--- src/rtl/axi_master_tx.sv ---
// rtl/axi_master_tx.sv - AXI-Stream transmit master with optional word downsizing and message framing
module axi_master_tx #(
  parameter int IN_WIDTH  = 64,
  parameter int OUT_WIDTH = 16,
  parameter int CNT_WIDTH = 8
) (
  input  logic                 clk,
  input  logic                 rst,
  input  logic                 downsizing,
  input  logic                 in_valid,
  input  logic [IN_WIDTH-1:0]  in_data,
  input  logic                 in_last,
  output logic                 in_ready,
  output logic                 m_tvalid,
  output logic [OUT_WIDTH-1:0] m_tdata,
  output logic                 m_tlast,
  input  logic                 m_tready,
  output logic [CNT_WIDTH-1:0] msg_count,
  output logic                 msg_done
);

  localparam int RATIO = IN_WIDTH / OUT_WIDTH;
  localparam int IDX_W = (RATIO > 1) ? $clog2(RATIO) : 1;
  localparam logic [IDX_W-1:0] IDX_LAST = IDX_W'(RATIO - 1);
  localparam logic [CNT_WIDTH-1:0] CNT_MAX = '1;

  typedef enum logic [1:0] {
    IDLE       = 2'd0,
    SEND_SPLIT = 2'd1,
    SEND       = 2'd2
  } state_t;

  state_t               state, state_next;
  logic [IN_WIDTH-1:0]  word;
  logic                 word_last;
  logic [IDX_W-1:0]     idx, idx_next;
  logic                 capture;
  logic                 beat;
  logic [OUT_WIDTH-1:0] slices [RATIO];

  // Narrow views of the held word, slice 0 being the least significant.
  for (genvar g = 0; g < RATIO; g++) begin : g_slice
    assign slices[g] = word[g*OUT_WIDTH +: OUT_WIDTH];
  end

  // in_ready is masked by reset so nothing is offered while rst is low.
  assign capture = in_ready && in_valid;
  assign beat    = m_tvalid && m_tready;

  // Next-state, slice index and stream outputs; outputs depend only on held state.
  always_comb begin
    state_next = state;
    idx_next   = idx;
    in_ready   = 1'b0;
    m_tvalid   = 1'b0;
    m_tdata    = '0;
    m_tlast    = 1'b0;
    case (state)
      IDLE: begin
        in_ready = rst;
        if (in_valid && rst) begin
          idx_next   = '0;
          state_next = downsizing ? SEND_SPLIT : SEND;
        end
      end
      SEND: begin
        m_tvalid = 1'b1;
        m_tdata  = word[OUT_WIDTH-1:0];
        m_tlast  = word_last;
        if (m_tready) state_next = IDLE;
      end
      SEND_SPLIT: begin
        m_tvalid = 1'b1;
        m_tdata  = slices[idx];
        m_tlast  = word_last && (idx == IDX_LAST);
        if (m_tready) begin
          if (idx == IDX_LAST) begin
            idx_next   = '0;
            state_next = IDLE;
          end else begin
            idx_next = idx + IDX_W'(1);
          end
        end
      end
      default: state_next = IDLE;
    endcase
  end

  // State register and the single buffered word; reset drops any word in flight.
  always_ff @(posedge clk or negedge rst) begin
    if (!rst) begin
      state     <= IDLE;
      idx       <= '0;
      word      <= '0;
      word_last <= 1'b0;
    end else begin
      state <= state_next;
      idx   <= idx_next;
      if (capture) begin
        word      <= in_data;
        word_last <= in_last;
      end
    end
  end

  // Per-message beat counter (saturating) and end-of-message pulse.
  always_ff @(posedge clk or negedge rst) begin
    if (!rst) begin
      msg_count <= '0;
      msg_done  <= 1'b0;
    end else begin
      msg_done <= beat && m_tlast;
      if (beat) begin
        if (m_tlast) msg_count <= '0;
        else if (msg_count != CNT_MAX) msg_count <= msg_count + CNT_WIDTH'(1);
      end
    end
  end

endmodule

--- config.mk ---
export PLATFORM = ihp-sg13g2
export DESIGN_NAME = axi_master_tx
export DESIGN_NICKNAME = d
export VERILOG_FILES = /design/src/rtl/axi_master_tx.sv
export SDC_FILE = /design/constraint.sdc
export NUM_CORES = 1
export LEC_CHECK = 0
export BUFFER_PORTS_ARGS = -buffer_cell sg13g2_buf_2
export CAP_MARGIN = 20
export CELL_PAD_IN_SITES_DETAIL_PLACEMENT = 0
export CELL_PAD_IN_SITES_GLOBAL_PLACEMENT = 1
export CORE_MARGIN = 20
export CORE_UTILIZATION = 30
export DETAILED_ROUTE_END_ITERATION = 8
export GPL_TIMING_DRIVEN = 0
export PLACE_DENSITY = 0.64
export SETUP_SLACK_MARGIN = 0.5
export SYNTH_ARGS = -nofsm -noshare
export SYNTH_HDL_FRONTEND = slang
export SYNTH_SLANG_ARGS = --single-unit
export TNS_END_PERCENT = 1
--- constraint.sdc ---
create_clock -name clk -period 2.2 [get_ports clk]
set_input_delay 0.44 -clock clk [delete_from_list [all_inputs] [get_ports clk]]
set_output_delay 0.44 -clock clk [all_outputs]
set_load 0.005 [all_outputs]
Yosys cells after proc, flatten, opt, wreduce, memory -nomap -nowiden
Cells that the tools add are included.
Storage, ports and cells
  flip-flop bits (word level): 78
  bits of input ports: 70
  output and inout port bits: 28
  word-level logic and storage cells: 49
Cells by class
  add/subtract/negate cells: 2
  magnitude comparators: 1
  eq/ne operators: 8
  multiplexer cells: 19
  bitwise operators: 1
  reductions and logical operators: 12
Operator list (count)
  16-bit binary-select mux with 2-bit select: 1
  16-bit 2-to-1 mux: 2
  16-bit one-hot mux with 2 select lines: 1
  2-bit 2-to-1 mux: 8
  8-bit 2-to-1 mux: 2
  8-bit by 1-bit adder with 8-bit output, second input constant: 1
  2-bit != test, second input constant: 4
  8-bit != test, second input constant: 1
  2-bit one-hot mux with 3 select lines: 1
  1-bit logical AND: 5
  2-bit == test, second input constant: 2
  2-bit one-hot mux with 2 select lines: 1
  4-bit AND reduction: 1
  2-bit nonzero test: 2
  3-bit greater-or-equal comparator, second input constant: 1
  2-bit inverter with 3-bit output: 1
  3-bit AND reduction: 1
  2-bit by 1-bit adder with 2-bit output, second input constant: 1
  2-bit by 1-bit == test with 1-bit output, second input constant: 1
  2-bit logical NOT: 1
  1-bit 2-to-1 mux: 2
  1-bit one-hot mux with 2 select lines: 1
  2-bit AND reduction: 1
  2-bit OR reduction: 1

Longest topological paths before layout
Gate-level depths: netlist (run 1).
  word-level depth: 5
  gate-level depth with buffers: 8

Worst setup path after synthesis (run 1)
No wires, ideal clock.
  kind: reg-to-output
  start: register state[1]
  end: output port m_tdata[10]
  arrival: 0.914 ns
  data required time: 1.760 ns
  slack: 0.846 ns
  cell stages (with the launch flop): 9
  buffers on the path: 4
  path through: dfrbpq_1 > buf_8 > nand2b_1 > buf_1 > o21ai_1 > buf_1 > buf_2 > nand2_1 > o21ai_1
Between the ends
  cells in the longest elaborated chain, start to end: 2
  elaborated cells between the ends (all ways): 3
  those cells by class: 2 x eq/ne; 1 x mux
RTL lines
  start: declaration: RTL line 33  | state_t state, state_next;
  start signal: assignment: RTL line 97  | state <= state_next;
  2-bit by 1-bit == test with 1-bit output or 2-bit == test (tied branches): RTL line 58  | case (state)
  16-bit one-hot mux with 2 select lines (*): RTL line 58
  end: declaration: RTL line 15  | output logic [OUT_WIDTH-1:0] m_tdata,
Mark *: on every way between the ends. The rest lies on a longest branch, timed or not.

Worst setup path in the final report (run 1)
  start: register state[1]
  end: output port m_tdata[14]
The elaborated chain is that of the path after synthesis.

==> metrics.yaml, run 1 <==
synthesis:
  synth.most_common_cell: "mux2_1"
  yosysTopAreaCell: "dfrbpq_1"
  postSynthCellCount: 297
  yosysSeqAreaShare_pct: 58.0
  synth_commonest_cells: "mux2_1 (80), dfrbpq_1 (78), o21ai_1 (26)"
  ys.flop_type: "dfrbpq_1"
  ys_types: 27
  syn_area_per_cell_um2: 22.2
  synth_nets: 367
  synthesis.yosys.warnings: 1
  synth_area_leaders: "dfrbpq_1 (58%), mux2_1 (22%), o21ai_1 (3.6%)"
  synth-seq-cells: 78
  netlist_area_um2: 6590
  synth.top_cell.area_share_pct: 58.0
setup_path:
  crit_path_max_fanout: 8
  path_buf_inv: 6
  required_ns: 1.76
  critPathSlowestCell: "dfrbpq_1"
  cpPeakStageDelay_ns: 0.18
  cp_top_family: "buffers and inverters"
  start_kind: "flop"
  worstSetupPathType: "flop to output port"
  crit_chain: "buf_8 > nand2b_2 > buf_8 > o21ai_1 > buf_4 > buf_8 > buf_16 > nand2_2 > o21ai_1 > buf_2"
  cp-end-kind: "output port"
  cp.arrival_ns: 1.31
  cp_common_cell: "buf_8"
outcome:
  failed_checks: "max-fanout violations"
  status: "finished, violations left"
grt:
  top_usage_layer: "Metal2"
  grt_max_degree: 17
  grt_util_all_layers_pct: 6.20
  use_metal3_pct: 10.3
  grt-ovfl-total: 0
  antenna_found_initial: 0
  grt_use_metal2_pct: 14.9
  grt_util_metal4_pct: 0
  grt_pass1_vias: 3114
  grt_pass1_wl_mm: 23.8
cts:
  cts_buffers: 17
  cts_buffer_depth: 2
  insertion_delay_ns: 0.30
  ctsHtreeMaxLevel: 4
  clk_pin_slew_ns: 0.03
  clock_sinks: 78
  cts_hold_buf: 0
  cts-root-buf: "buf_8"
  tritoncts: "done"
drt:
  vias: 2708
  ant_nets: 0
  drt_wl_total_mm: 15.7
  viasPerCell: 6.03
  drc: 0
  drt-initial-drc-count: 97
  wl_per_cell_um: 34.9
  dr.pass1.iters: 4
timing:
  drv_fanout: 1
  finalSetupViolCount: 0
  holdWs_ns: 0.297
  finalHoldViolations: 0
  fin_skew_ns: 0.0113
  worst_slack_ns: 0.451
  max_freq_mhz: 572
  min_period_over_period_pct: 79.5
  period_needed_ns: 1.75
  max_slew_margin_pct: 86.0
  worst_slew_pin_slew_ns: 0.350
  rsz0062_at_grt: "yes"
  final_max_slew_viol_count: 0
die:
  io_pins: 98
  dieArea_um2: 35400
  fp.coreArea_um2: 21200
  die_w_um: 188
  row_count: 38
  die_y_um: 188
  start_util_pct: 31.0
  nWellTaps: 0
hold_path:
  min_path_type: "flop to flop"
placement:
  hpwl_mm: 12.2
  place_congestion: 0.528
  dp_worst_setup_slack_ns: -0.319
  port_buffers: 97
power_and_ir_drop:
  max-vdd-ir-drop_v: 0.00806
  powerDensity_nw_per_um2: 727
  p_total_mw: 6.34
  cellLeakagePower_nw: 852
final_layout:
  antenna_cells: 0
  final_util_pct: 41.1
  fin_nets: 519
  syn2layout_area_growth_pct: 32.4
  drive_above_1_share_pct: 34.5
job:
  maxCapViolCount: 0
==> state kept, by name, indices dropped and copies added (netlist names) <==
name	flops
msg_done	1
state	2
idx	2
msg_count	8
word_last	1
word	64
==> power breakdown <==
group | internal (mW) | total, mW | switching (mW)
sequential | 2.86 | 3.12 | 0.264
clock | 1.09 | 1.56 | 0.466
combinational | 0.986 | 1.66 | 0.677
total | 4.93 | 6.34 | 1.41
==> cells by family after synthesis <==
group | count (synthesis) | share of synthesized area (%)
AO/OA/AOI/OAI | 56 | 8.66
buffers and inverters | 25 | 3.44
AND/OR/NAND/NOR | 56 | 7.33
XOR/XNOR | 1 | 0.220
multiplexers | 81 | 22.3
flip-flops | 78 | 58.0
==> through the flow <==
stage	instance area, um^2	cells	setup TNS [ns]
2_1_floorplan	6590	297	0
3_3_place_gp	7470	394	-8.11
3_5_place_dp	7670	422	-2.51
4_1_cts	8680	449	0
5_1_grt	8720	449	0
6_report	8720	449	0
==> cell usage in the layout, fill, tap and decap left out, drive strengths merged <==
cell type / count
and4: 1
xor2: 1
a22oi: 20
dfrbpq: 78
and3: 1
buf: 170
nand3: 7
nand4: 1
nand3b: 3
and2: 3
a21oi: 4
or2: 1
nor2: 5
nor2b: 2
nand2: 22
mux2: 81
nor3: 4
a21o: 6
o21ai: 26
nand2b: 6
inv: 7
==> tightest hold or removal path, stage by stage, from the launching register on <==
cell and delay, ns:
dfrbpq_1 0.18, inv_1 0.03, a21oi_1 0.05
==> per-layer routing <==
metal   vias up  wire length (um)
Metal1     1431                 -
Metal2     1263              8380
Metal4        0                39
Metal3       14              7250
Metal5        -                 0
==> timing repair <==
item	CTS	global route
endpoints found under the hold margin	0	0
pin swaps	2	1
resized for setup	39	7
setup buffers	8	0
setup endpoints to repair	73	65
==> final cells by class <==
| cell class | instances | area, um^2 |
|---|---|---|
| clock buffers | 17 | 749 |
| flip-flops and latches | 78 | 3820 |
| plain buffers | 20 | 261 |
| multi-input cells | 194 | 2550 |
| inverters | 5 | 27.2 |
| repair buffers | 133 | 1300 |
| clock inverters | 2 | 10.9 |
| fillers | 1283 | 12500 |
==> path summary, 6_finish.rpt <==
kind | start | to | slack [ns] | depth (start not counted)
min | msg_count[7] | msg_count[7] | 0.30 | 2
max in group asynchronous | rst | word[49] | 1.25 | 4
min reg2reg | msg_count[7] | msg_count[7] | 0.30 | 2
max reg2reg | state[1] | word[23] | 0.70 | 8
min in group asynchronous | rst | msg_done | 0.47 | 2
max | state[1] | m_tdata[14] | 0.45 | 10
Note: power is estimated with default switching activity, not from simulation.
==> run 2, diff against run 1 <==
- PLACE_DENSITY: 0.64 -> 0.66
- clock period: 2.2 -> 1.4 ns (I/O delays scaled with it)
==> run 2 against run 1 <==
Global-route usage fell by 0.14 points. Clock skew is 0.0072 ns lower. Non-clock buffer count shrank 2. Critical path depth is 2 lower. Routed wire length fell by 1.0%. Core utilization increased by 1.7 points. Largest power group unchanged. Final cell count increased by 2.4%. Cell area up 4.1%. The run ends with max-fanout violations, negative setup slack unresolved. Die area unchanged. Sequential share of layout area down 1.6 points.
==> metrics.yaml, run 2 (synthesis gave the netlist of run 1 again) <==
drt:
  drt-initial-drc-count: 70
  metal2_length_mm: 8.28
  drt_wl_total_mm: 15.5
  wl_per_cell_um: 33.7
  vias: 2683
  wl_metal4_um: 87
  ant_nets: 0
  viasPerCell: 5.83
  dr.pass1.iters: 4
  route.metal3.wl_mm: 7.15
  drc: 0
setup_path:
  cpPeakStageDelay_ns: 0.20
  r2r_slack_ns: 0.02
  worstSetupPathType: "flop to output port"
  cp.arrival_ns: 1.32
  critPathSlowestCell: "dfrbpq_1"
  path_buf_inv: 5
  cp-end-kind: "output port"
  crit_path_max_fanout: 8
  cp_top_family: "buffers and inverters"
  start_kind: "flop"
  crit_chain: "buf_2 > buf_8 > nor2b_2 > buf_8 > buf_4 > a22oi_1 > o21ai_1 > buf_2"
  required_ns: 1.12
placement:
  placed_cells: 421
  port_buffers: 97
  hpwl_mm: 12.1
  place_congestion: 0.544
  dp_worst_setup_slack_ns: -0.836
die:
  fp.coreArea_um2: 21200
  row_count: 38
  die_y_um: 188
  die_w_um: 188
  io_pins: 98
  dieArea_um2: 35400
  start_util_pct: 31.0
  nWellTaps: 0
grt:
  grt-ovfl-total: 0
  grt_util_metal4_pct: 0
  grt_pass1_vias: 3108
  antenna_found_initial: 0
  top_usage_layer: "Metal2"
  grt_max_degree: 17
  use_metal3_pct: 10.1
  grt_pass1_wl_mm: 23.5
  grt_use_metal2_pct: 14.6
  grt_util_all_layers_pct: 6.06
cts:
  tritoncts: "done"
  cts-root-buf: "buf_8"
  cts_buffers: 17
  clock_sinks: 78
  cts_buffer_depth: 2
  cts_hold_buf: 0
  clk_pin_slew_ns: 0.03
  ctsHtreeMaxLevel: 4
  insertion_delay_ns: 0.29
final_layout:
  final_util_pct: 42.8
  drive_above_1_share_pct: 37.8
  fin_cells: 460
  final_cell_mix: "buf_2 (108), mux2_1 (80), dfrbpq_1 (71), o21ai_1 (26), buf_8 (24)"
  syn2layout_area_growth_pct: 37.9
  largestRegisters: "word: 64 flops, msg_count: 8 flops"
  top_register: "word"
  final_common_cell: "buf_2"
  antenna_cells: 0
  largest_reg_flops: 64
  fin_nets: 517
timing:
  rsz0062_at_grt: "yes"
  max_slew_margin_pct: 85.5
  min_period_over_period_pct: 114
  holdWs_ns: 0.149
  finalHoldViolations: 0
  worst_slack_ns: -0.197
  max_freq_mhz: 626
  finalSetupViolCount: 17
  worst_slew_pin_slew_ns: 0.364
  final_max_slew_viol_count: 0
  drv_fanout: 1
  period_needed_ns: 1.60
  fin_setup_tns_ns: -2.57
  fin_skew_ns: 0.00404
outcome:
  status: "finished, violations left"
  failed_checks: "max-fanout violations, negative setup slack"
job:
  maxCapViolCount: 0
power_and_ir_drop:
  powerDensity_nw_per_um2: 1130
  cellLeakagePower_nw: 833
  max-vdd-ir-drop_v: 0.0124
hold_path:
  min_path_type: "input pin to flop"
run 2: what timing repair did:
item / CTS / global route
setup endpoints to repair: 125 / 105
cloned: 0 / 0
gates resized for setup: 76 / 8
setup buffers: 7 / 0
pin swaps: 7 / 4
run 2: worst paths after layout:
check,startpoint,end,cells past startpoint
max in group asynchronous,rst,word[15],4
min in group asynchronous,rst,word[6],2
worst min-delay path,in_last,word_last,3
worst max register to register,state[1],msg_count[6],7
worst min register to register,msg_count[7],msg_count[7],2
worst max-delay path,idx[1],m_tdata[14],8
run 2: cell type report:
type                    instances  area (um^2)
inverters                       5         27.2
flip-flops and latches         78         3830
clock buffers                  30          844
repair buffers                131         1440
fillers                      1287        12200
plain buffers                  20          363
clock inverters                 2         10.9
multi-input cells             194         2570
run 2: layer usage:
layer	vias up	share of wire, %
Metal5	-	0
Metal4	0	0.56
Metal3	22	46
Metal2	1212	53
Metal1	1449	-
run 2: power by group:
group / switching [mW] / internal, mW
Sequential: 0.424 / 4.51
Combinational: 1.08 / 1.67
Clock: 0.776 / 1.82
Total: 2.28 / 8.00
run 2: through the flow:
step,area [um^2],power [mW]
after floorplan,6620,6.34
after global placement,7500,7.18
after detailed placement,7700,7.31
after CTS,9030,10.3
after global routing,9080,10.8
final,9080,10.3
run 2: worst reg2reg max path, stage by stage, from the launching register on:
cell	delay [ns]
dfrbpq_1	0.18
buf_8	0.07
buf_2	0.08
xor2_1	0.26
and2_2	0.20
o21ai_1	0.19
a21o_1	0.17
a21o_1	0.11
==> run 3, diff against run 2 <==
- CORE_ASPECT_RATIO: unset -> 0.9
- GPL_ROUTABILITY_DRIVEN: unset -> 0
==> run 3 against run 2 <==
The run still ends with max-fanout violations, negative setup slack unresolved. Power up 0.46%. Routed wire length about the same. Via count up 1.4%. Final cell count up 0.43%. Flip-flop and latch count unchanged. First-iteration DRC count up 69%. Critical endpoint is now m_tdata[9]. Largest cell class unchanged.
==> metrics.yaml, run 3 (synthesis gave the netlist of run 1 again) <==
grt:
  grt_util_all_layers_pct: 5.92
  grt-ovfl-total: 0
  grt_max_degree: 17
  grt_pass1_wl_mm: 22.9
  antenna_found_initial: 0
  grt_pass1_vias: 3088
drt:
  drt_wl_total_mm: 15.5
  viasPerCell: 5.89
  wl_metal4_um: 54
  vias: 2720
  drc: 0
  dr.pass1.iters: 4
  route.metal3.wl_mm: 7.25
  metal2_length_mm: 8.21
  wl_per_cell_um: 33.6
  drt-initial-drc-count: 118
  ant_nets: 0
final_layout:
  largest_reg_flops: 64
  fillers: 1253
  final_common_cell: "buf_2"
  syn2layout_area_growth_pct: 38.4
  final_cell_area_um2: 9120
  largestRegisters: "word: 64 flops, msg_count: 8 flops"
  antenna_cells: 0
  drive_above_1_share_pct: 38.1
  top_register: "word"
  fin_nets: 519
  final_util_pct: 42.9
  final_cell_mix: "buf_2 (102), mux2_1 (80), dfrbpq_1 (69), buf_1 (29), buf_8 (27)"
  fin_cells: 462
timing:
  worst_slack_ns: -0.222
  finalHoldViolations: 0
  period_needed_ns: 1.62
  worst_slew_pin_slew_ns: 0.397
  final_max_slew_viol_count: 0
  finalSetupViolCount: 17
  holdWs_ns: 0.151
  fin_skew_ns: 0.00605
  rsz0062_at_grt: "yes"
  max_slew_margin_pct: 84.2
  max_freq_mhz: 617
  min_period_over_period_pct: 116
  fin_setup_tns_ns: -3.06
  drv_fanout: 1
cts:
  clk_pin_slew_ns: 0.03
  cts-root-buf: "buf_8"
  cts_buffer_depth: 2
  tritoncts: "done"
  clock_sinks: 78
  cts_buffers: 17
  insertion_delay_ns: 0.30
  ctsHtreeMaxLevel: 4
  cts_hold_buf: 0
die:
  io_pins: 98
  nWellTaps: 0
  fp.coreArea_um2: 21200
  row_count: 36
  dieArea_um2: 35400
  die_y_um: 181
  start_util_pct: 31.0
  die_w_um: 196
setup_path:
  rr_startpoint: "state[0]"
  required_ns: 1.12
  worstSetupPathType: "flop to output port"
  critPathSlowestCell: "dfrbpq_2"
  crit_chain: "buf_8 > nand2b_1 > buf_8 > o21ai_1 > buf_4 > buf_8 > buf_16 > nand2_2 > o21ai_1 > buf_2"
  reg2reg_depth: 5
  crit_path_max_fanout: 8
  r2r_slack_ns: 0.07
  start_kind: "flop"
  r2r-end: "msg_count[4]"
  cp_common_cell: "buf_8"
  cp_top_family: "buffers and inverters"
  cp.arrival_ns: 1.34
  path_buf_inv: 6
  cpPeakStageDelay_ns: 0.18
  cp-end-kind: "output port"
hold_path:
  holdPathStages: 3
  holdPathEnd: "word_last"
  min_path_type: "input pin to flop"
  min_from: "in_last"
placement:
  placed_cells: 423
  hpwl_mm: 12.0
  dpl_cell_area_um2: 7710
  port_buffers: 97
  dp_worst_setup_slack_ns: -0.971
power_and_ir_drop:
  p_total_mw: 10.3
  cellLeakagePower_nw: 839
  powerDensity_nw_per_um2: 1130
  max-vdd-ir-drop_v: 0.0133
job:
  maxCapViolCount: 0
outcome:
  failed_checks: "max-fanout violations, negative setup slack"
  status: "finished, violations left"
[run 3: worst register-to-register path, delay by kind of cell, from the launching register on]
kind | cells | stage delay (ns)
XOR/XNOR | 1 | 0.29
flip-flops | 1 | 0.23
AO/OA/AOI/OAI | 3 | 0.50
AND/OR/NAND/NOR | 1 | 0.20
[run 3: where the power goes]
group | internal [mW] | switching, mW | total, mW
Sequential | 4.51 | 0.427 | 4.94
Combinational | 1.70 | 1.10 | 2.79
Clock | 1.82 | 0.773 | 2.59
[run 3: metal layers]
metal / GRT usage (%) / vias to the layer above / part of all wire (%)
Metal2: 14.1 / 1236 / 53
Metal1: - / 1457 / -
Metal5: 0 / - / 0
Metal4: 0 / 0 / 0.35
Metal3: 10.0 / 27 / 47
[run 3: how the worst max path moves through the flow]
stage,from,endpoint,slack (ns),depth (start not counted)
floorplan,state[1],msg_count[4],0.30,6
global placement,rst,word[9],-0.79,8
detailed placement,rst,word[6],-0.97,13
CTS,state[1],m_tdata[9],-0.18,10
global route,state[1],m_tdata[6],-0.31,10
finish,state[1],m_tdata[9],-0.22,10
[run 3: layout make-up]
class | instances | area (um^2) | area share (%)
buffer | 20 | 341 | 3.74
multi-input combinational | 194 | 2580 | 28.3
clock buffer | 30 | 844 | 9.26
clock inverter | 2 | 10.9 | 0.119
timing repair buffer | 133 | 1480 | 16.2
inverter | 5 | 27.2 | 0.299
sequential | 78 | 3840 | 42.1
[run 3: what timing repair did]
item | 4_1_cts | 5_1_grt
resized for setup | 66 | 26
pin swaps | 6 | 8
setup buffers | 7 | 0
endpoints found under the setup margin | 117 | 111
